**src/rtl/hub75_pkg.sv**
```systemverilog
// Shared definitions for the HUB75 scan driver.
//   state_t            : scan FSM states (also visible on the debug port)
//   PANEL_COLS/ROWS    : default panel geometry, ROW_PAIRS = rows driven per half
//   RED/GREEN/OFF      : 3-bit {R,G,B} colour codes for one panel half
package hub75_pkg;

  typedef enum logic [2:0] {
    SNAP    = 3'd0,
    SHIFT   = 3'd1,
    BLANK   = 3'd2,
    LATCH   = 3'd3,
    DISPLAY = 3'd4
  } state_t;

  localparam int PANEL_COLS = 32;
  localparam int PANEL_ROWS = 16;
  localparam int ROW_PAIRS  = PANEL_ROWS / 2;

  localparam logic [2:0] RED   = 3'b100;
  localparam logic [2:0] GREEN = 3'b010;
  localparam logic [2:0] OFF   = 3'b000;

endpackage

```
**src/rtl/hub75_pixel_mux.sv**
```systemverilog
// Combinational pixel lookup for one shift slot.
//   bitmap : snapshot, bitmap[c][r]
//   col    : column being shifted
//   row    : row pair; top half uses row, bottom half uses row + ROWS/2
//   rgb    : {R1,G1,B1,R2,G2,B2}
// Set pixels are red; with BORDER_EN the outer frame is green and wins
// over the bitmap. The border test is made per half, so row pair 0 only
// frames its top half and the last row pair only its bottom half.
module hub75_pixel_mux
  import hub75_pkg::*;
#(
  parameter int COLS      = PANEL_COLS,
  parameter int ROWS      = PANEL_ROWS,
  parameter bit BORDER_EN = 1'b1
) (
  input  logic [COLS-1:0][ROWS-1:0]    bitmap,
  input  logic [$clog2(COLS)-1:0]      col,
  input  logic [$clog2(ROWS/2)-1:0]    row,
  output logic [5:0]                   rgb
);

  localparam int CW = $clog2(COLS);
  localparam int AW = $clog2(ROWS);

  logic [AW-1:0] rt;
  logic [AW-1:0] rb;
  logic          edge_col;
  logic          top_border;
  logic          bot_border;
  logic [2:0]    top_px;
  logic [2:0]    bot_px;

  always_comb begin
    rt         = AW'(row);
    rb         = rt + AW'(ROWS / 2);
    edge_col   = (col == '0) || (col == CW'(COLS - 1));
    top_border = BORDER_EN && (edge_col || (rt == '0));
    bot_border = BORDER_EN && (edge_col || (rb == AW'(ROWS - 1)));
    top_px     = bitmap[col][rt] ? RED : OFF;
    bot_px     = bitmap[col][rb] ? RED : OFF;
    if (top_border) top_px = GREEN;
    if (bot_border) bot_px = GREEN;
    rgb = {top_px, bot_px};
  end

endmodule

```
**src/rtl/hub75_scan_driver.sv**
```systemverilog
// Scans a COLS x ROWS bitmap onto a HUB75 panel, two row halves at a time.
//   clk, reset_n : system clock, asynchronous active-low reset
//   matrix       : bitmap, matrix[c][r]; sampled only in SNAP
//   rgb          : {R1,G1,B1,R2,G2,B2} for the column being shifted
//   sclk         : shift clock, panel samples on the rising edge
//   lat          : latch pulse, active high
//   oe           : output enable, active low
//   abc          : row-pair address of the pair being displayed
//   frame_done   : one-cycle pulse as the next frame's SNAP begins
//   dbg_state    : current FSM state
// Per row pair: SHIFT (COLS x 2*SCLK_HALF) -> BLANK -> LATCH -> DISPLAY
// (ON_CYCLES). The previous pair stays lit while the next one shifts in.
// A frame starts with one SNAP cycle that freezes the bitmap so a mid-frame
// change cannot tear the picture.
module hub75_scan_driver
  import hub75_pkg::*;
#(
  parameter int COLS      = PANEL_COLS,
  parameter int ROWS      = PANEL_ROWS,
  parameter int SCLK_HALF = 1,
  parameter int ON_CYCLES = 64,
  parameter bit BORDER_EN = 1'b1
) (
  input  logic                         clk,
  input  logic                         reset_n,
  input  logic [COLS-1:0][ROWS-1:0]    matrix,
  output logic [5:0]                   rgb,
  output logic                         sclk,
  output logic                         lat,
  output logic                         oe,
  output logic [$clog2(ROWS/2)-1:0]    abc,
  output logic                         frame_done,
  output state_t                       dbg_state
);

  localparam int CW = $clog2(COLS);
  localparam int RW = $clog2(ROWS / 2);
  localparam int PW = $clog2(SCLK_HALF) + 1;
  localparam int OW = $clog2(ON_CYCLES) + 1;

  localparam logic [PW-1:0] PH_LAST  = PW'(SCLK_HALF - 1);
  localparam logic [OW-1:0] ON_LAST  = OW'(ON_CYCLES - 1);
  localparam logic [CW-1:0] COL_LAST = CW'(COLS - 1);
  localparam logic [RW-1:0] ROW_LAST = RW'(ROWS / 2 - 1);

  state_t                    state;
  logic [RW-1:0]             row;
  logic [CW-1:0]             col;
  logic [PW-1:0]             phase;
  logic [OW-1:0]             on_cnt;
  logic [COLS-1:0][ROWS-1:0] snap;

  // The mux is addressed with the slot about to be entered so rgb can be
  // registered on the same edge that starts the slot's low phase. In SNAP
  // the snapshot is still loading, so the first pixel comes from matrix,
  // which is exactly the value being captured.
  logic [COLS-1:0][ROWS-1:0] pix_src;
  logic [RW-1:0]             pix_row;
  logic [CW-1:0]             pix_col;
  logic [5:0]                pix_rgb;

  always_comb begin
    pix_src = snap;
    pix_row = row;
    pix_col = col + 1'b1;
    case (state)
      SNAP: begin
        pix_src = matrix;
        pix_row = '0;
        pix_col = '0;
      end
      DISPLAY: begin
        pix_row = row + 1'b1;
        pix_col = '0;
      end
      default: ;
    endcase
  end

  hub75_pixel_mux #(
    .COLS      (COLS),
    .ROWS      (ROWS),
    .BORDER_EN (BORDER_EN)
  ) u_pixel_mux (
    .bitmap (pix_src),
    .col    (pix_col),
    .row    (pix_row),
    .rgb    (pix_rgb)
  );

  always_ff @(posedge clk) begin
    if (state == SNAP) snap <= matrix;
  end

  always_ff @(posedge clk or negedge reset_n) begin
    if (!reset_n) begin
      state      <= SNAP;
      row        <= '0;
      col        <= '0;
      phase      <= '0;
      on_cnt     <= '0;
      rgb        <= '0;
      sclk       <= 1'b0;
      lat        <= 1'b0;
      oe         <= 1'b1;
      abc        <= '0;
      frame_done <= 1'b0;
    end else begin
      frame_done <= 1'b0;
      case (state)
        SNAP: begin
          col   <= '0;
          phase <= '0;
          sclk  <= 1'b0;
          rgb   <= pix_rgb;
          state <= SHIFT;
        end

        SHIFT: begin
          if (phase != PH_LAST) begin
            phase <= phase + 1'b1;
          end else begin
            phase <= '0;
            if (!sclk) begin
              sclk <= 1'b1;
            end else if (col == COL_LAST) begin
              sclk  <= 1'b0;
              rgb   <= '0;
              oe    <= 1'b1;
              abc   <= row;
              state <= BLANK;
            end else begin
              col  <= col + 1'b1;
              sclk <= 1'b0;
              rgb  <= pix_rgb;
            end
          end
        end

        BLANK: begin
          lat   <= 1'b1;
          state <= LATCH;
        end

        LATCH: begin
          lat    <= 1'b0;
          oe     <= 1'b0;
          on_cnt <= '0;
          state  <= DISPLAY;
        end

        DISPLAY: begin
          if (on_cnt != ON_LAST) begin
            on_cnt <= on_cnt + 1'b1;
          end else if (row == ROW_LAST) begin
            row        <= '0;
            oe         <= 1'b1;
            frame_done <= 1'b1;
            state      <= SNAP;
          end else begin
            row   <= row + 1'b1;
            col   <= '0;
            phase <= '0;
            sclk  <= 1'b0;
            rgb   <= pix_rgb;
            state <= SHIFT;
          end
        end

        default: state <= SNAP;
      endcase
    end
  end

  assign dbg_state = state;

endmodule
```
**config.mk**
```make
export PLATFORM = ihp-sg13g2
export DESIGN_NAME = hub75_scan_driver
export DESIGN_NICKNAME = d
export VERILOG_FILES = /design/src/rtl/hub75_pkg.sv /design/src/rtl/hub75_pixel_mux.sv /design/src/rtl/hub75_scan_driver.sv
export SDC_FILE = /design/constraint.sdc
export NUM_CORES = 1
export LEC_CHECK = 0
export BUFFER_PORTS_ARGS = -buffer_cell sg13g2_buf_2
export CORE_MARGIN = 22
export CORE_UTILIZATION = 40
export DETAILED_ROUTE_END_ITERATION = 12
export PLACE_DENSITY_LB_ADDON = 0.15
export REMOVE_ABC_BUFFERS = 1
export SYNTH_ARGS = -nofsm -noshare
export SYNTH_HDL_FRONTEND = slang
export SYNTH_HIERARCHICAL = 1
export SYNTH_SLANG_ARGS = --single-unit
```
**constraint.sdc**
```tcl
create_clock -name clk -period 2.3 [get_ports clk]
set_input_delay 0.115 -clock clk [delete_from_list [all_inputs] [get_ports clk]]
set_output_delay 0.115 -clock clk [all_outputs]
set_load 0.02 [all_outputs]
```
**ihp-sg13g2_excerpts/config.mk**
```make
# From ihp-sg13g2/config.mk (excerpt)
# A value set with ?= is a default, which the design's own settings replace.
export DONT_USE_CELLS += \
sg13g2_lgcp_1 \
sg13g2_sighold \
sg13g2_slgcp_1 \
sg13g2_dfrbp_2
export MIN_ROUTING_LAYER    ?= Metal2
export MAX_ROUTING_LAYER    ?= Metal5
```
**ihp-sg13g2_excerpts/tech.lef**
```lef
# From ihp-sg13g2/lef/sg13g2_tech.lef (excerpt)
LAYER Metal2
  TYPE ROUTING ;
  DIRECTION VERTICAL ;
  PITCH 0.48 ;
  WIDTH 0.20 ;
END Metal2
LAYER Metal3
  TYPE ROUTING ;
  DIRECTION HORIZONTAL ;
  PITCH 0.42 ;
  WIDTH 0.20 ;
END Metal3
LAYER Metal4
  TYPE ROUTING ;
  DIRECTION VERTICAL ;
  PITCH 0.48 ;
  WIDTH 0.20 ;
END Metal4
LAYER Metal5
  TYPE ROUTING ;
  DIRECTION HORIZONTAL ;
  PITCH 0.42 ;
  WIDTH 0.20 ;
END Metal5
# From ihp-sg13g2/lef/sg13g2_stdcell.lef (excerpt)
SITE CoreSite
  CLASS CORE ;
  SIZE 0.48 BY 3.78 ;
END CoreSite
```
**ihp-sg13g2_excerpts/setRC.tcl**
```tcl
# From ihp-sg13g2/setRC.tcl (excerpt)
# kohm/um and pF/um, for estimates until the routed wires are extracted.
set_layer_rc -layer Metal2 -resistance 2.53519E-03 -capacitance 1.69121E-04
set_layer_rc -layer Metal3 -resistance 1.54329E-03 -capacitance 1.82832E-04
set_layer_rc -layer Metal4 -resistance 6.31424E-04 -capacitance 1.66454E-04
set_layer_rc -layer Metal5 -resistance 6.84051E-04 -capacitance 8.57431E-05
set_wire_rc -signal -resistance 2.07259E-03 -capacitance 1.73072E-04
set_wire_rc -clock -resistance 2.48603E-03 -capacitance 1.44812E-04
```
**ihp-sg13g2_excerpts/cells.lib**
```liberty
/* Parts of the Liberty data used for synthesis and timing (excerpt, values as in the source). It
   holds, for a selection of cell families, the type with the most instances after synthesis of run
   1. It also covers part of the worst setup path after layout of run 1. Some of that path's arcs
   have their delay table, with only the index points near the path's slews and loads. Where several
   tables fit an arc's edges, the slowest sets its delay; tables that set no delay on this path are
   left out. The other tables are samples, cut to their first index points. Everything else is left
   out. */
/* ihp-sg13g2/lib/sg13g2_stdcell_typ_1p20V_25C.lib */
library (sg13g2_stdcell_typ_1p20V_25C) {
  delay_model : table_lookup;
  capacitive_load_unit (1,pf);
  leakage_power_unit : "1pW";
  time_unit : "1ns";
  voltage_unit : "1V";
  nom_temperature : 25;
  nom_voltage : 1.2;
  operating_conditions (sg13g2_stdcell_typ_1p20V_25C) {
    process : 1;
    temperature : 25;
    voltage : 1.2;
  }
  lu_table_template (TIMING_DELAY_7x7ds1) {
    variable_1 : input_net_transition;
    variable_2 : total_output_net_capacitance;
  }
  power_lut_template (passive_POWER_7x1ds1) {
    variable_1 : input_transition_time;
  }
  cell (sg13g2_a221oi_1) {
    area : 14.5152;
    pin (Y) {
      direction : "output";
      function : "!((A1*A2)+(B1*B2)+C1)";
      timing () {
        related_pin : "A2";
        timing_sense : negative_unate;
        timing_type : combinational;
        when : "(A1 * B1 * !B2 * !C1)";
        cell_rise (TIMING_DELAY_7x7ds1) {
          index_1 ("0.0966, 0.174");
          index_2 ("0.001, 0.0234");
          values ( \
            "0.148888, 0.349803", \
            "0.16945, 0.373222" \
          );
        }
      }
    }
    pin (A1) {
      direction : "input";
      capacitance : 0.00296655;
    }
    pin (A2) {
      direction : "input";
      capacitance : 0.00300247;
    }
    pin (B1) {
      direction : "input";
      capacitance : 0.00292453;
    }
    pin (B2) {
      direction : "input";
      capacitance : 0.00302059;
    }
    pin (C1) {
      direction : "input";
      capacitance : 0.0028559;
    }
  }
  cell (sg13g2_buf_16) {
    area : 45.36;
    pin (X) {
      direction : "output";
      function : "A";
      timing () {
        related_pin : "A";
        timing_sense : positive_unate;
        timing_type : combinational;
        cell_rise (TIMING_DELAY_7x7ds1) {
          index_1 ("0.0186, 0.0966, 0.174");
          index_2 ("0.001, 0.3744");
          values ( \
            "0.0559696, 0.129942", \
            "0.09361, 0.168776", \
            "0.118026, 0.195208" \
          );
        }
      }
    }
    pin (A) {
      direction : "input";
      capacitance : 0.0170499;
    }
  }
  cell (sg13g2_buf_8) {
    area : 23.5872;
    cell_leakage_power : 692.69;
    pin (X) {
      direction : "output";
      function : "A";
    }
    pin (A) {
      direction : "input";
      capacitance : 0.00856578;
    }
  }
  cell (sg13g2_dfrbpq_1) {
    area : 48.9888;
    cell_leakage_power : 510.516;
    pin (Q) {
      direction : "output";
      function : "IQ";
      timing () {
        related_pin : "CLK";
        timing_sense : non_unate;
        timing_type : rising_edge;
        cell_fall (TIMING_DELAY_7x7ds1) {
          index_1 ("0.0186, 0.0966, 0.174");
          index_2 ("0.001, 0.0234");
          values ( \
            "0.154285, 0.209118", \
            "0.191894, 0.246853", \
            "0.217177, 0.272107" \
          );
        }
      }
    }
    pin (CLK) {
      direction : "input";
      capacitance : 0.00276968;
      internal_power () {
        rise_power (passive_POWER_7x1ds1) {
          index_1 ("0.0186, 0.0966");
          values ( \
            "0.0110468, 0.0106605" \
          );
        }
      }
    }
    pin (D) {
      direction : "input";
      capacitance : 0.00141962;
    }
    pin (RESET_B) {
      direction : "input";
      capacitance : 0.00508666;
    }
    ff (IQ,IQN) {
      clear : "RESET_B'";
      clocked_on : "CLK";
      next_state : "D";
    }
  }
  cell (sg13g2_mux2_1) {
    area : 18.144;
    cell_leakage_power : 246.339;
    pin (X) {
      direction : "output";
      function : "(!S*A0)+(S*A1)";
    }
    pin (A0) {
      direction : "input";
      capacitance : 0.00278055;
    }
    pin (A1) {
      direction : "input";
      capacitance : 0.00288461;
    }
    pin (S) {
      direction : "input";
      capacitance : 0.00505031;
    }
  }
  cell (sg13g2_mux4_1) {
    area : 38.1024;
    pin (X) {
      direction : "output";
      function : "(A0*(!S0*!S1))+(A1*(S0*!S1))+(A2*(!S0*S1))+(A3*(S0*S1))";
      timing () {
        related_pin : "A2";
        timing_sense : positive_unate;
        timing_type : combinational;
        cell_fall (TIMING_DELAY_7x7ds1) {
          index_1 ("0.0186, 0.0966");
          index_2 ("0.001, 0.0234");
          values ( \
            "0.169884, 0.250933", \
            "0.201829, 0.282889" \
          );
        }
      }
    }
    pin (A0) {
      direction : "input";
      capacitance : 0.0027824;
    }
    pin (A1) {
      direction : "input";
      capacitance : 0.00275974;
    }
    pin (A2) {
      direction : "input";
      capacitance : 0.00278105;
    }
    pin (A3) {
      direction : "input";
      capacitance : 0.00284281;
    }
    pin (S0) {
      direction : "input";
      capacitance : 0.00824878;
    }
    pin (S1) {
      direction : "input";
      capacitance : 0.00501805;
    }
  }
  cell (sg13g2_nor2_2) {
    area : 10.8864;
    pin (Y) {
      direction : "output";
      function : "!(A+B)";
      timing () {
        related_pin : "B";
        timing_sense : negative_unate;
        timing_type : combinational;
        cell_rise (TIMING_DELAY_7x7ds1) {
          index_1 ("0.0186, 0.0966");
          index_2 ("0.001, 0.0234");
          values ( \
            "0.0310609, 0.0993172", \
            "0.0515849, 0.133242" \
          );
        }
      }
    }
    pin (A) {
      direction : "input";
      capacitance : 0.00580332;
    }
    pin (B) {
      direction : "input";
      capacitance : 0.00560432;
    }
  }
  cell (sg13g2_nor4_2) {
    area : 21.7728;
    pin (Y) {
      direction : "output";
      function : "!(A+B+C+D)";
      timing () {
        related_pin : "C";
        timing_sense : negative_unate;
        timing_type : combinational;
        cell_fall (TIMING_DELAY_7x7ds1) {
          index_1 ("0.0186, 0.0966, 0.174, 0.3294");
          index_2 ("0.001, 0.0468, 0.078");
          values ( \
            "0.0275481, 0.0803355, 0.11506", \
            "0.0563988, 0.127426, 0.164539", \
            "0.0725338, 0.163737, 0.206705", \
            "0.0937531, 0.218597, 0.27262" \
          );
        }
      }
    }
    pin (A) {
      direction : "input";
      capacitance : 0.00575888;
    }
    pin (B) {
      direction : "input";
      capacitance : 0.00571716;
    }
    pin (C) {
      direction : "input";
      capacitance : 0.00567206;
    }
    pin (D) {
      direction : "input";
      capacitance : 0.00553397;
    }
  }
  cell (sg13g2_or2_1) {
    area : 9.072;
    pin (X) {
      direction : "output";
      function : "(A+B)";
      timing () {
        related_pin : "B";
        timing_sense : positive_unate;
        timing_type : combinational;
        cell_fall (TIMING_DELAY_7x7ds1) {
          index_1 ("0.0186, 0.0966, 0.174");
          index_2 ("0.001, 0.0234");
          values ( \
            "0.0860163, 0.150795", \
            "0.117977, 0.183621", \
            "0.140645, 0.207804" \
          );
        }
      }
    }
    pin (A) {
      direction : "input";
      capacitance : 0.00246875;
    }
    pin (B) {
      direction : "input";
      capacitance : 0.00229712;
    }
  }
}
```
Cells and area after synthesis of run 1, for the excerpt's cell types.
Instances and area: mux2_1 (number 544, area 9870.3 sq um); dfrbpq_1 (number 543, area 26600.9 sq um); mux4_1 (number 112, area 4267.5 sq um); buf_8 (number 80, area 1887.0 sq um); a221oi_1 (number 29, area 420.9 sq um); buf_16 (number 8, area 362.9 sq um); nor2_2 (number 4, area 43.5 sq um); or2_1 (number 4, area 36.3 sq um); nor4_2 (number 3, area 65.3 sq um); types not in the excerpt (31) (number 332, area 3098.2 sq um); total (number 1659, area 46652.9 sq um).

Slew, load and delay along the final worst setup path of run 1. Loads are pin plus wire capacitance. Wire resistance can move a delay away from a plain table lookup.

Kind: reg2reg. Clock arrival at the launching flip-flop: 0.3322 ns.

Arcs: dfrbpq_1 (timing arc CLK to Q, transitions rise to fall, input wire delay 0.0000 ns, input slew 0.0252 ns, fanout 2, output load 0.0088 pF, cell delay 0.1765 ns, arrival at the output 0.5087 ns); or2_1 (timing arc B to X, transitions fall to fall, input wire delay 0.0001 ns, input slew 0.0358 ns, fanout 2, output load 0.0094 pF, cell delay 0.1175 ns, arrival at the output 0.6263 ns); nor2_2 (timing arc B to Y, transitions fall to rise, input wire delay 0.0000 ns, input slew 0.0454 ns, fanout 2, output load 0.0213 pF, cell delay 0.1041 ns, arrival at the output 0.7304 ns); buf_8 (timing arc A to X, transitions rise to rise, input wire delay 0.0002 ns, input slew 0.1054 ns, fanout 3, output load 0.0788 pF, cell delay 0.1258 ns, arrival at the output 0.8564 ns); buf_16 (timing arc A to X, transitions rise to rise, input wire delay 0.0041 ns, input slew 0.0540 ns, fanout 4, output load 0.0588 pF, cell delay 0.0838 ns, arrival at the output 0.9443 ns); buf_16 (timing arc A to X, transitions rise to rise, input wire delay 0.0029 ns, input slew 0.0294 ns, fanout 6, output load 0.0638 pF, cell delay 0.0733 ns, arrival at the output 1.0205 ns); buf_8 (timing arc A to X, transitions rise to rise, input wire delay 0.0003 ns, input slew 0.0292 ns, fanout 7, output load 0.0445 pF, cell delay 0.0779 ns, arrival at the output 1.0987 ns); buf_2 (timing arc A to X, transitions rise to rise, input wire delay 0.0005 ns, input slew 0.0345 ns, fanout 3, output load 0.0195 pF, cell delay 0.0920 ns, arrival at the output 1.1912 ns); mux2_1 (timing arc S to X, transitions rise to fall, input wire delay 0.0001 ns, input slew 0.0499 ns, fanout 2, output load 0.0106 pF, cell delay 0.1802 ns, arrival at the output 1.3716 ns); mux4_1 (timing arc A0 to X, transitions fall to fall, input wire delay 0.0001 ns, input slew 0.0554 ns, fanout 1, output load 0.0110 pF, cell delay 0.2105 ns, arrival at the output 1.5822 ns); mux4_1 (timing arc A2 to X, transitions fall to fall, input wire delay 0.0002 ns, input slew 0.0617 ns, fanout 1, output load 0.0070 pF, cell delay 0.2093 ns, arrival at the output 1.7918 ns); mux2_2 (timing arc A0 to X, transitions fall to fall, input wire delay 0.0001 ns, input slew 0.0490 ns, fanout 1, output load 0.0407 pF, cell delay 0.2054 ns, arrival at the output 1.9973 ns); a221oi_1 (timing arc A2 to Y, transitions fall to rise, input wire delay 0.0022 ns, input slew 0.0990 ns, fanout 1, output load 0.0072 pF, cell delay 0.2049 ns, arrival at the output 2.2044 ns); nor4_2 (timing arc C to Y, transitions rise to fall, input wire delay 0.0001 ns, input slew 0.1551 ns, fanout 1, output load 0.0096 pF, cell delay 0.0848 ns, arrival at the output 2.2893 ns); nor2b_2 (timing arc B_N to Y, transitions fall to fall, input wire delay 0.0001 ns, input slew 0.0533 ns, fanout 1, output load 0.0042 pF, cell delay 0.0906 ns, arrival at the output 2.3800 ns); mux2_1 (timing arc A1 to X, transitions fall to fall, input wire delay 0.0000 ns, input slew 0.0683 ns, fanout 1, output load 0.0043 pF, cell delay 0.1283 ns, arrival at the output 2.5084 ns).

Arrival time: 2.5084 ns. Required time: 2.5140 ns. Setup slack: 0.0056 ns.

==> reports/qor.csv, run 1 <==
stage,metric,value,unit
job,Max Cap Viol,0,
place,count of input and output buffers,497,
global_routing,first-pass GRT wire length,162000,um
cells_and_area,area grow syn2layout,47.4,%
worst_setup_path,Startpoint Class,register,
clocking,Clock Tree Buf Depth,3,
cells_and_area,n_diodes,0,
sta,Least-Margin Pin Slew,0.428,ns
cells_and_area,"most common cell after layout, fill and taps aside",buf_2,
power,sw power,3.25,mW
cells_and_area,Nets,3784,
cells_and_area,most frequent cells in the layout,"547 x buf_2, 509 x dfrbpq_1, 508 x mux2_1",
synthesis,Mapped Cells,1595,
global_routing,initial antenna violation count,0,
sta,min Tclk post-route,2.29,ns
sta,final slew viol count,0,
sta,Final TNS setup,0,ns
routing,post-DR wirelength/cell,34.4,um
die,TAP cells,0,
power,clock power share,36.3,%
global_routing,Tot GR Track Use,10.2,%
synthesis,Mapped Area,44500,um2
sta,clock skew,0.0206,ns
routing,First DRT Iteration DRCs,796,
sta,max-fanout violation count,1,
power,PD cells,327,nW/um2
worst_hold_path,Hold Path Class,primary input to register,
power,Final Power,21.5,mW
worst_setup_path,critical path arrival,2.51,ns
power,Comb pwr share,6.7,%
worst_setup_path,crit path max fanout,7,
place,Final HPWL DP,84700,um
cells_and_area,Non-Filler Instances,3269,
worst_setup_path,crit-path cells,or2_1 -> nor2_2 -> buf_8 -> buf_16 -> buf_16 -> buf_8 -> buf_2 -> mux2_1 -> mux4_1 -> mux4_1 -> mux2_2 -> a221oi_1 -> nor4_2 -> nor2b_2 -> mux2_1,
sta,"Hold Violations, Final",0,
sta,RSZ-0062 raised after global routing,yes,
worst_setup_path,Worst R2R End,rgb[2],
die,die area,143000,um2
routing,vias,17700,
sta,Slew headroom,82.9,%
clocking,"CTS clk-pin slew, worst paths",0.03,ns
cells_and_area,Fillers,5222,
power,Peak VDD IR,7170,uV
sta,"Setup violations, final",0,
die,die width,378,um
sta,setup ws final,0.00557,ns
clocking,TritonCTS clock tree,built,
worst_setup_path,Setup CP Type,register to register,
place,Placed Area,53100,um2
die,IO Count,530,
clocking,clk root buf,buf_16,
clocking,Clock Latency Late Sink,0.33,ns
worst_setup_path,Crit path required time,2.51,ns
synthesis,Ys Warns,4,
worst_setup_path,Worst path depth,15,
worst_setup_path,critical path's slowest cell,mux4_1,
routing,WL final,112000,um
place,dpl cells,2693,
sta,Fmax,436,MHz
global_routing,vias in the first global route,20000,
die,die height,378,um
routing,Residual DRC,0,
die,# rows,88,
place,DP Worst Slack,-0.247,ns
worst_setup_path,Worst path top cell family by delay,multiplexers,
cells_and_area,final instance area,65600,um2
clocking,# clock sinks,511,
power,sequential power share,57.0,%
synthesis,syn_area_per_cell,27.9,um2
worst_setup_path,Critical R2R Launch,dbg_state[1],
worst_setup_path,CP bufs+invs,5,
clocking,H-tree depth,4,
worst_setup_path,Crit. Startpoint,dbg_state[1],
worst_setup_path,CP Capture Type,register,
place,GP Congestion,0.606,
power,Internal,18.2,mW
sta,Tcrit/Tclk final,99.8,%
routing,Final ANT Viol Nets,0,
worst_setup_path,Critical Path End,rgb[2],
die,core area,111000,um2
die,Starting Density,40.2,%
outcome,status,"complete, but fails checks",
power,Leak,3500,nW
routing,Via density,5.40,
routing,first-pass detailed-route iteration total,5,
power,Switching Share,15.1,%
cells_and_area,share of cells above drive strength 1,24.3,%
worst_setup_path,cells on worst reg2reg path,15,
worst_setup_path,Worst path max stage delay,0.21,ns
global_routing,largest net degree at the start of global routing,17,
outcome,failing checks,max-fanout violations,
global_routing,global route total overflow,0,
worst_setup_path,R2R setup slack,0.006,ns
clocking,number of buffers created by CTS,81,
[repair_timing]
item                                    in CTS  in global routing
resized for setup                           64                 46
endpoints found under the setup margin       2                  2
pin swaps                                   15                 22
hold endpoints to repair                   476                  0
hold buffers                               473                  0
setup buffers                               12                 12
[final cells by class]
type | count | area, um2 | share of cell area, %
Multi-Input combinational cell | 933 | 16700 | 25.5
Clock inverter | 1 | 5.44 | 0.00830
Sequential cell | 511 | 25000 | 38.2
Timing Repair Buffer | 1243 | 16500 | 25.2
Tie cell | 482 | 3500 | 5.33
Clock buffer | 81 | 3670 | 5.60
Inverter | 18 | 107 | 0.163
[registers in the layout, indices dropped and copies added (netlist names)]
name / cells
frame_done: 1
oe: 1
row: 3
on_cnt: 7
col: 5
lat: 1
sclk: 1
dbg_state: 3
rgb: 6
abc: 3
snap: 480
[metal layers]
layer	wire length, um	GRT usage [%]	up-vias
Metal5	0	0	-
Metal4	1820	0.291	0
Metal3	50700	16.9	226
Metal2	59800	24.3	8118
Metal1	-	-	9319
[power groups by stage]
stage	Clock [mW]	Combinational (mW)	Sequential [mW]
floorplan	0	0.465	12.3
global placement	0	0.904	12.3
detailed placement	0	0.913	12.3
CTS	7.90	1.42	12.2
global route	8.22	1.56	12.3
finish	7.80	1.45	12.2
[stage by stage]
stage | hold slack, ns | utilization, %
6_report | 0.0457 | 59.2
3_3_place_gp | 0.290 | 47.9
4_1_cts | 0.00263 | 58.7
5_1_grt | 0.0348 | 59.2
3_5_place_dp | 0.292 | 47.9
2_1_floorplan | 0.212 | -
[worst register-to-register path: cells and delay by family, from the launching register on]
family | cells | stage delay (ns)
and+or+nand+nor | 4 | 0.39
AOI/OAI and AO/OA | 1 | 0.21
muxes | 5 | 0.94
DFF | 1 | 0.18
buffers and inverters | 5 | 0.47
[worst min-delay path by stage]
stage,end,slack (ns),depth (start not counted),startpoint
final,snap[486],0.05,2,matrix[486]
after global routing,snap[486],0.03,2,matrix[486]
after CTS,snap[334],0.003,3,matrix[334]
after detailed placement,col[4],0.29,2,col[4]
after global placement,on_cnt[6],0.29,1,on_cnt[6]
after floorplan,abc[0],0.21,0,reset_n
(Power assumes the default switching activity.)
==> inputs of run 2 (changes only) <==
- clock period: 2.3 -> 2.4 ns (I/O delays scaled with it)
==> run 2 against run 1 <==
  * The run still ends with max-fanout violations unresolved
  * Power decreased by 4.1%
  * Clock power decreased by 3.8%
  * Sequential power decreased by 4%
  * Clock-buffer cell count unchanged
  * Register-to-register slack improved by 0.04 ns
  * Global-route usage decreased by 0.17 points
  * Combinational power decreased by 4%
  * Via count increased by 0.17%
  * Routed wire length decreased by 0.82%
  * Clock skew decreased by 0.013 ns
  * Critical endpoint unchanged
==> reports/qor.csv, run 2 (same netlist as run 1, synthesis figures left out) <==
stage,metric,value,unit,change
outcome,status,"complete, but fails checks",,unchanged
outcome,failing checks,max-fanout violations,,unchanged
worst_setup_path,Setup CP Type,register to register,,unchanged
place,Final HPWL DP,83300,um,was 84700 um
sta,"Setup violations, final",0,,unchanged
worst_setup_path,cells on worst reg2reg path,15,,unchanged
worst_setup_path,CP Capture Type,register,,unchanged
cells_and_area,share of cells above drive strength 1,22.7,%,was 24.3%
global_routing,vias in the first global route,19900,,was 20000
worst_setup_path,Worst path max stage delay,0.22,ns,was 0.21 ns
worst_setup_path,Startpoint Class,register,,unchanged
global_routing,initial antenna violation count,1,,was 0
sta,RSZ-0062 raised after global routing,yes,,unchanged
sta,min Tclk post-route,2.35,ns,was 2.29 ns
clocking,clk root buf,buf_16,,unchanged
sta,Slew headroom,83.8,%,was 82.9%
place,count of input and output buffers,497,,unchanged
global_routing,global route total overflow,0,,unchanged
sta,Least-Margin Pin Slew,0.405,ns,was 0.428 ns
worst_setup_path,Worst R2R End,rgb[2],,unchanged
worst_hold_path,hold path depth,3,,was 2
worst_setup_path,critical path's slowest cell,mux4_1,,unchanged
worst_setup_path,crit-path cells,or2_1 -> nor2_2 -> buf_8 -> buf_8 -> buf_2 -> mux2_1 -> mux4_1 -> mux4_1 -> nand2b_1 -> o21ai_1 -> a221oi_1 -> nor3_1 -> nor4_2 -> nor2b_1 -> mux2_1,,was or2_1 -> nor2_2 -> buf_8 -> buf_16 -> buf_16 -> buf_8 -> buf_2 -> mux2_1 -> mux4_1 -> mux4_1 -> mux2_2 -> a221oi_1 -> nor4_2 -> nor2b_2 -> mux2_1
cells_and_area,final instance area,64000,um2,was 65600 um2
routing,WL final,111000,um,was 112000 um
power,PD cells,322,nW/um2,was 327 nW/um2
die,# rows,88,,unchanged
place,Placed Area,52300,um2,was 53100 um2
routing,Residual DRC,0,,unchanged
sta,Fmax,425,MHz,was 436 MHz
clocking,# clock sinks,511,,unchanged
worst_setup_path,Crit path required time,2.61,ns,was 2.51 ns
worst_setup_path,R2R setup slack,0.05,ns,was 0.006 ns
routing,Final ANT Viol Nets,0,,unchanged
cells_and_area,Largest register FFs,480,,unchanged
clocking,TritonCTS clock tree,built,,unchanged
die,die width,378,um,unchanged
worst_setup_path,crit path max fanout,8,,was 7
worst_hold_path,Hold Path Class,primary input to register,,unchanged
clocking,Clock Tree Buf Depth,3,,unchanged
worst_hold_path,hold path startpoint,matrix[286],,was matrix[486]
global_routing,Tot GR Track Use,10.0,%,was 10.2%
cells_and_area,Regs by FF count,"snap: 480 flops, on_cnt: 7 flops, rgb: 6 flops",,unchanged
worst_hold_path,Hold EP,snap[286],,was snap[486]
power,Final Power,20.6,mW,was 21.5 mW
sta,"Hold Violations, Final",0,,unchanged
clocking,"CTS clk-pin slew, worst paths",0.03,ns,about the same
die,die area,143000,um2,unchanged
cells_and_area,n_diodes,0,,unchanged
global_routing,largest net degree at the start of global routing,17,,unchanged
place,dpl cells,2664,,was 2693
worst_setup_path,Critical R2R Launch,dbg_state[1],,unchanged
cells_and_area,Nets,3742,,was 3784
cells_and_area,"most common cell after layout, fill and taps aside",buf_2,,unchanged
worst_setup_path,CP bufs+invs,3,,was 5
place,GP Congestion,0.610,,was 0.606
routing,first-pass detailed-route iteration total,6,,was 5
routing,post-DR wirelength/cell,34.5,um,was 34.4 um
clocking,H-tree depth,4,,unchanged
global_routing,first-pass GRT wire length,160000,um,was 162000 um
cells_and_area,area grow syn2layout,43.7,%,was 47.4%
die,die height,378,um,unchanged
cells_and_area,Non-Filler Instances,3227,,was 3269
sta,Tcrit/Tclk final,98.0,%,was 99.8%
cells_and_area,Biggest register,snap,,unchanged
clocking,number of buffers created by CTS,81,,unchanged
clocking,Clock Latency Late Sink,0.33,ns,about the same
sta,Final TNS setup,0,ns,unchanged
job,Max Cap Viol,0,,unchanged
worst_setup_path,critical path arrival,2.57,ns,was 2.51 ns
die,Starting Density,40.2,%,unchanged
cells_and_area,most frequent cells in the layout,"558 x buf_2, 511 x mux2_1, 510 x dfrbpq_1",,"was 547 x buf_2, 509 x dfrbpq_1, 508 x mux2_1"
worst_setup_path,Worst path top cell family by delay,multiplexers,,unchanged
die,IO Count,530,,unchanged
sta,final slew viol count,0,,unchanged
power,Peak VDD IR,9820,uV,was 7170 uV
routing,vias,17700,,about the same
sta,clock skew,0.00725,ns,was 0.0206 ns
routing,First DRT Iteration DRCs,762,,was 796
die,core area,111000,um2,unchanged
routing,Via density,5.48,,was 5.40
sta,max-fanout violation count,1,,unchanged
power,Leak,3560,nW,was 3500 nW
die,TAP cells,0,,unchanged
-- run 2: changes by cell type in the layout (fill, tap and decap cells not counted), moves of 2 or more --
cell / change
buf_1: +3
mux2_2: -3
buf_16: -18
nor2_2: -2
nand2_2: -3
buf_2: +11
buf_8: -41
nor3_2: -2
nor2_1: +2
nand2_1: +3
nor3_1: +2
dlygate4sd3_1: +4
mux2_1: +3
-- run 2: area by class of cell --
cell class / count / area [um2]
clock buffer: 81 / 3670
clock inverter: 1 / 5.44
fill: 5262 / 46900
inverter: 18 / 107
multi-input combinational: 933 / 16700
sequential: 511 / 25000
tie: 482 / 3500
timing repair buffer: 1201 / 14900
-- run 2: worst max-delay path by stage --
stage                       startpoint  endpoint  slack [ns]  depth (start not counted)
after floorplan           dbg_state[0]    rgb[5]      -15.10                         13
after global placement    dbg_state[0]    rgb[5]       -0.06                         15
after detailed placement  dbg_state[1]    rgb[5]       -0.25                         17
after CTS                 dbg_state[0]    rgb[2]     -0.0006                         13
after global routing      dbg_state[1]    rgb[5]       -0.13                         16
final                     dbg_state[1]    rgb[2]        0.05                         15
-- run 2: worst reg2reg max path, stage delays in order, from the launching register on --
cell	delay, ns
dfrbpq_2	0.19
or2_1	0.12
nor2_2	0.12
buf_8	0.16
buf_8	0.12
buf_2	0.15
mux2_1	0.20
mux4_1	0.19
mux4_1	0.22
nand2b_1	0.10
o21ai_1	0.08
a221oi_1	0.15
nor3_1	0.16
nor4_2	0.08
nor2b_1	0.08
mux2_1	0.12
-- run 2: metrics by stage --
step / hold slack, ns / utilization (%) / setup slack, ns
6_report: 0.0680 / 57.7 / 0.0474
5_1_grt: 0.00925 / 57.7 / -0.125
4_1_cts: 0.00286 / 57.6 / -0.000644
3_5_place_dp: 0.296 / 47.2 / -0.254
3_3_place_gp: 0.289 / 47.2 / -0.0596
2_1_floorplan: 0.217 / - / -15.10
-- run 2: report_power, final --
part	total [mW]	internal, mW	switching, mW
Clock	7.50	4.90	2.59
Sequential	11.7	11.6	0.0706
Combinational	1.39	0.908	0.478
Total	20.6	17.5	3.14
-- run 2: layer usage --
| layer | part of all wire, % | GRT usage [%] | wire [um] |
|---|---|---|---|
| Metal2 | 53 | 23.8 | 58800 |
| Metal3 | 46 | 16.8 | 50900 |
| Metal4 | 1.5 | 0.196 | 1620 |
| Metal5 | 0.034 | 0 | 38 |
-- run 2: timing repair --
action / 4_1_cts / 5_1_grt
endpoints found under the setup margin: 2 / 2
gates resized for setup: 16 / 26
hold endpoints to repair: 477 / 0
setup buffers: 0 / 4
hold buffers: 477 / 0
pin swaps: 6 / 11
==> inputs of run 3 (changes only) <==
- CORE_ASPECT_RATIO: unset -> 1.4
==> run 3 against run 2 <==
  * The run still ends with max-fanout violations unresolved
  * Die area is 0.29% higher
  * First-iteration DRC count decreased by 6.7%
  * Power about the same
  * Via count decreased by 0.25%
  * Largest cell class unchanged
==> reports/qor.csv, run 3 (same netlist as run 1, synthesis figures left out) <==
stage,metric,value,unit,change
cells_and_area,Largest register FFs,480,,unchanged
cells_and_area,most frequent cells in the layout,"551 x buf_2, 510 x dfrbpq_1, 509 x mux2_1",,"was 558 x buf_2, 511 x mux2_1, 510 x dfrbpq_1"
die,die height,439,um,was 378 um
global_routing,vias in the first global route,20200,,was 19900
routing,Final ANT Viol Nets,0,,unchanged
worst_setup_path,Crit path required time,2.60,ns,was 2.61 ns
cells_and_area,"most common cell after layout, fill and taps aside",buf_2,,unchanged
clocking,# clock sinks,511,,unchanged
global_routing,global route total overflow,0,,unchanged
power,Peak VDD IR,6890,uV,was 9820 uV
place,dpl cells,2667,,was 2664
routing,post-DR wirelength/cell,34.5,um,about the same
sta,max-fanout violation count,1,,unchanged
sta,Tcrit/Tclk final,97.1,%,was 98.0%
sta,final slew viol count,0,,unchanged
clocking,H-tree depth,4,,unchanged
die,die width,326,um,was 378 um
cells_and_area,n_diodes,0,,unchanged
sta,Slew headroom,83.2,%,was 83.8%
die,die area,143000,um2,about the same
die,TAP cells,0,,unchanged
sta,"Setup violations, final",0,,unchanged
sta,"Hold Violations, Final",0,,unchanged
power,Final Power,20.6,mW,about the same
worst_setup_path,critical path arrival,2.53,ns,was 2.57 ns
clocking,"CTS clk-pin slew, worst paths",0.03,ns,about the same
routing,First DRT Iteration DRCs,711,,was 762
global_routing,largest net degree at the start of global routing,17,,unchanged
global_routing,GR peak layer,Metal2,,unchanged
routing,Via density,5.45,,was 5.48
worst_setup_path,R2R setup slack,0.07,ns,was 0.05 ns
cells_and_area,area grow syn2layout,44.2,%,was 43.7%
worst_setup_path,CP Capture Type,register,,unchanged
cells_and_area,Non-Filler Instances,3239,,was 3227
sta,clock skew,0.00599,ns,was 0.00725 ns
place,Final HPWL DP,85400,um,was 83300 um
job,Max Cap Viol,0,,unchanged
power,sequential power share,56.9,%,about the same
global_routing,Tot GR Track Use,10.1,%,was 10.0%
clocking,TritonCTS clock tree,built,,unchanged
worst_setup_path,Setup CP Type,register to register,,unchanged
power,sw power,3.13,mW,was 3.14 mW
power,Internal,17.5,mW,about the same
worst_setup_path,crit path max fanout,8,,unchanged
routing,WL final,112000,um,was 111000 um
die,core area,111000,um2,about the same
power,clock power share,36.4,%,about the same
power,Switching Share,15.2,%,about the same
cells_and_area,Nets,3754,,was 3742
power,PD cells,321,nW/um2,was 322 nW/um2
place,count of input and output buffers,497,,unchanged
sta,Fmax,429,MHz,was 425 MHz
outcome,status,"complete, but fails checks",,unchanged
power,Comb pwr share,6.7,%,about the same
clocking,clk root buf,buf_16,,unchanged
global_routing,first-pass GRT wire length,162000,um,was 160000 um
sta,RSZ-0062 raised after global routing,yes,,unchanged
clocking,Clock Tree Buf Depth,3,,unchanged
routing,first-pass detailed-route iteration total,5,,was 6
clocking,Clock Latency Late Sink,0.32,ns,was 0.33 ns
routing,Residual DRC,0,,unchanged
worst_hold_path,Hold Path Class,primary input to register,,unchanged
outcome,failing checks,max-fanout violations,,unchanged
cells_and_area,share of cells above drive strength 1,22.6,%,was 22.7%
clocking,number of buffers created by CTS,81,,unchanged
global_routing,Metal3 usage,16.8,%,about the same
global_routing,routing usage on Metal2,24.5,%,was 23.8%
die,Starting Density,40.2,%,about the same
cells_and_area,Biggest register,snap,,unchanged
die,# rows,104,,was 88
global_routing,initial antenna violation count,1,,unchanged
global_routing,GRT Metal4 Usage,0.0601,%,was 0.196%
cells_and_area,Regs by FF count,"snap: 480 flops, on_cnt: 7 flops, rgb: 6 flops",,unchanged
routing,vias,17600,,was 17700
die,IO Count,530,,unchanged
power,Leak,3540,nW,was 3560 nW
worst_setup_path,Startpoint Class,register,,unchanged
place,GP Congestion,0.595,,was 0.610
sta,Least-Margin Pin Slew,0.421,ns,was 0.405 ns
sta,min Tclk post-route,2.33,ns,was 2.35 ns
-- run 3: power by group through the flow --
stage	clock, mW	combinational (mW)	sequential, mW
after floorplan	0	0.445	11.8
after global placement	0	0.865	11.8
after detailed placement	0	0.871	11.8
after CTS	7.57	1.37	11.7
after global routing	7.87	1.50	11.7
final	7.49	1.39	11.7
-- run 3: worst paths after layout --
path                              from   endpoint  depth (start not counted)
max reg2reg                     col[0]     rgb[2]                         15
min                        matrix[374]  snap[374]                          2
max                             col[0]     rgb[2]                         15
min in group asynchronous      reset_n     rgb[3]                          2
max in group asynchronous      reset_n  on_cnt[5]                          4
min reg2reg                     col[4]     col[4]                          2
-- run 3: per-stage QoR --
stage	setup TNS (ns)	setup WS (ns)	hold WS, ns	util [%]	area [um2]
finish	0	0.0704	0.0513	57.9	64200
global route	-0.140	-0.0988	0.00258	57.9	64200
CTS	-0.00492	-0.00492	0.00308	57.6	63800
detailed placement	-0.253	-0.188	0.293	47.2	52300
global placement	-0.199	-0.118	0.293	47.2	52300
floorplan	-6790.65	-15.10	0.217	-	45300
-- run 3: layout make-up --
class | instances | area [um2]
tie cells | 482 | 3500
clock inverters | 1 | 5.44
flip-flops and latches | 511 | 25000
multi-input cells | 933 | 16700
repair buffers | 1213 | 15200
fillers | 5328 | 46600
clock buffers | 81 | 3670
inverters | 18 | 107
-- run 3: what timing repair did --
action / 4_1_cts / 5_1_grt
hold endpoints to repair: 480 / 0
hold buffers: 477 / 0
pin swaps: 4 / 14
setup endpoints to repair: 2 / 2
gates resized for setup: 15 / 45
setup buffers: 0 / 13
-- run 3: layer usage --
metal	vias to the layer above	wire, um
Metal5	-	14
Metal4	2	1050
Metal3	152	51300
Metal2	8237	59500
Metal1	9258	-
-- run 3: critical path: stages (launching register included) --
cell and delay [ns]:
dfrbpq_1 0.21, nand2_1 0.09, xnor2_1 0.12, nor2_2 0.13
buf_8 0.13, buf_8 0.10, buf_4 0.17, mux4_1 0.26
mux4_1 0.21, o21ai_1 0.14, a221oi_1 0.11, buf_2 0.11
nor3_1 0.13, nor4_2 0.08, nor2b_2 0.09, mux2_1 0.13
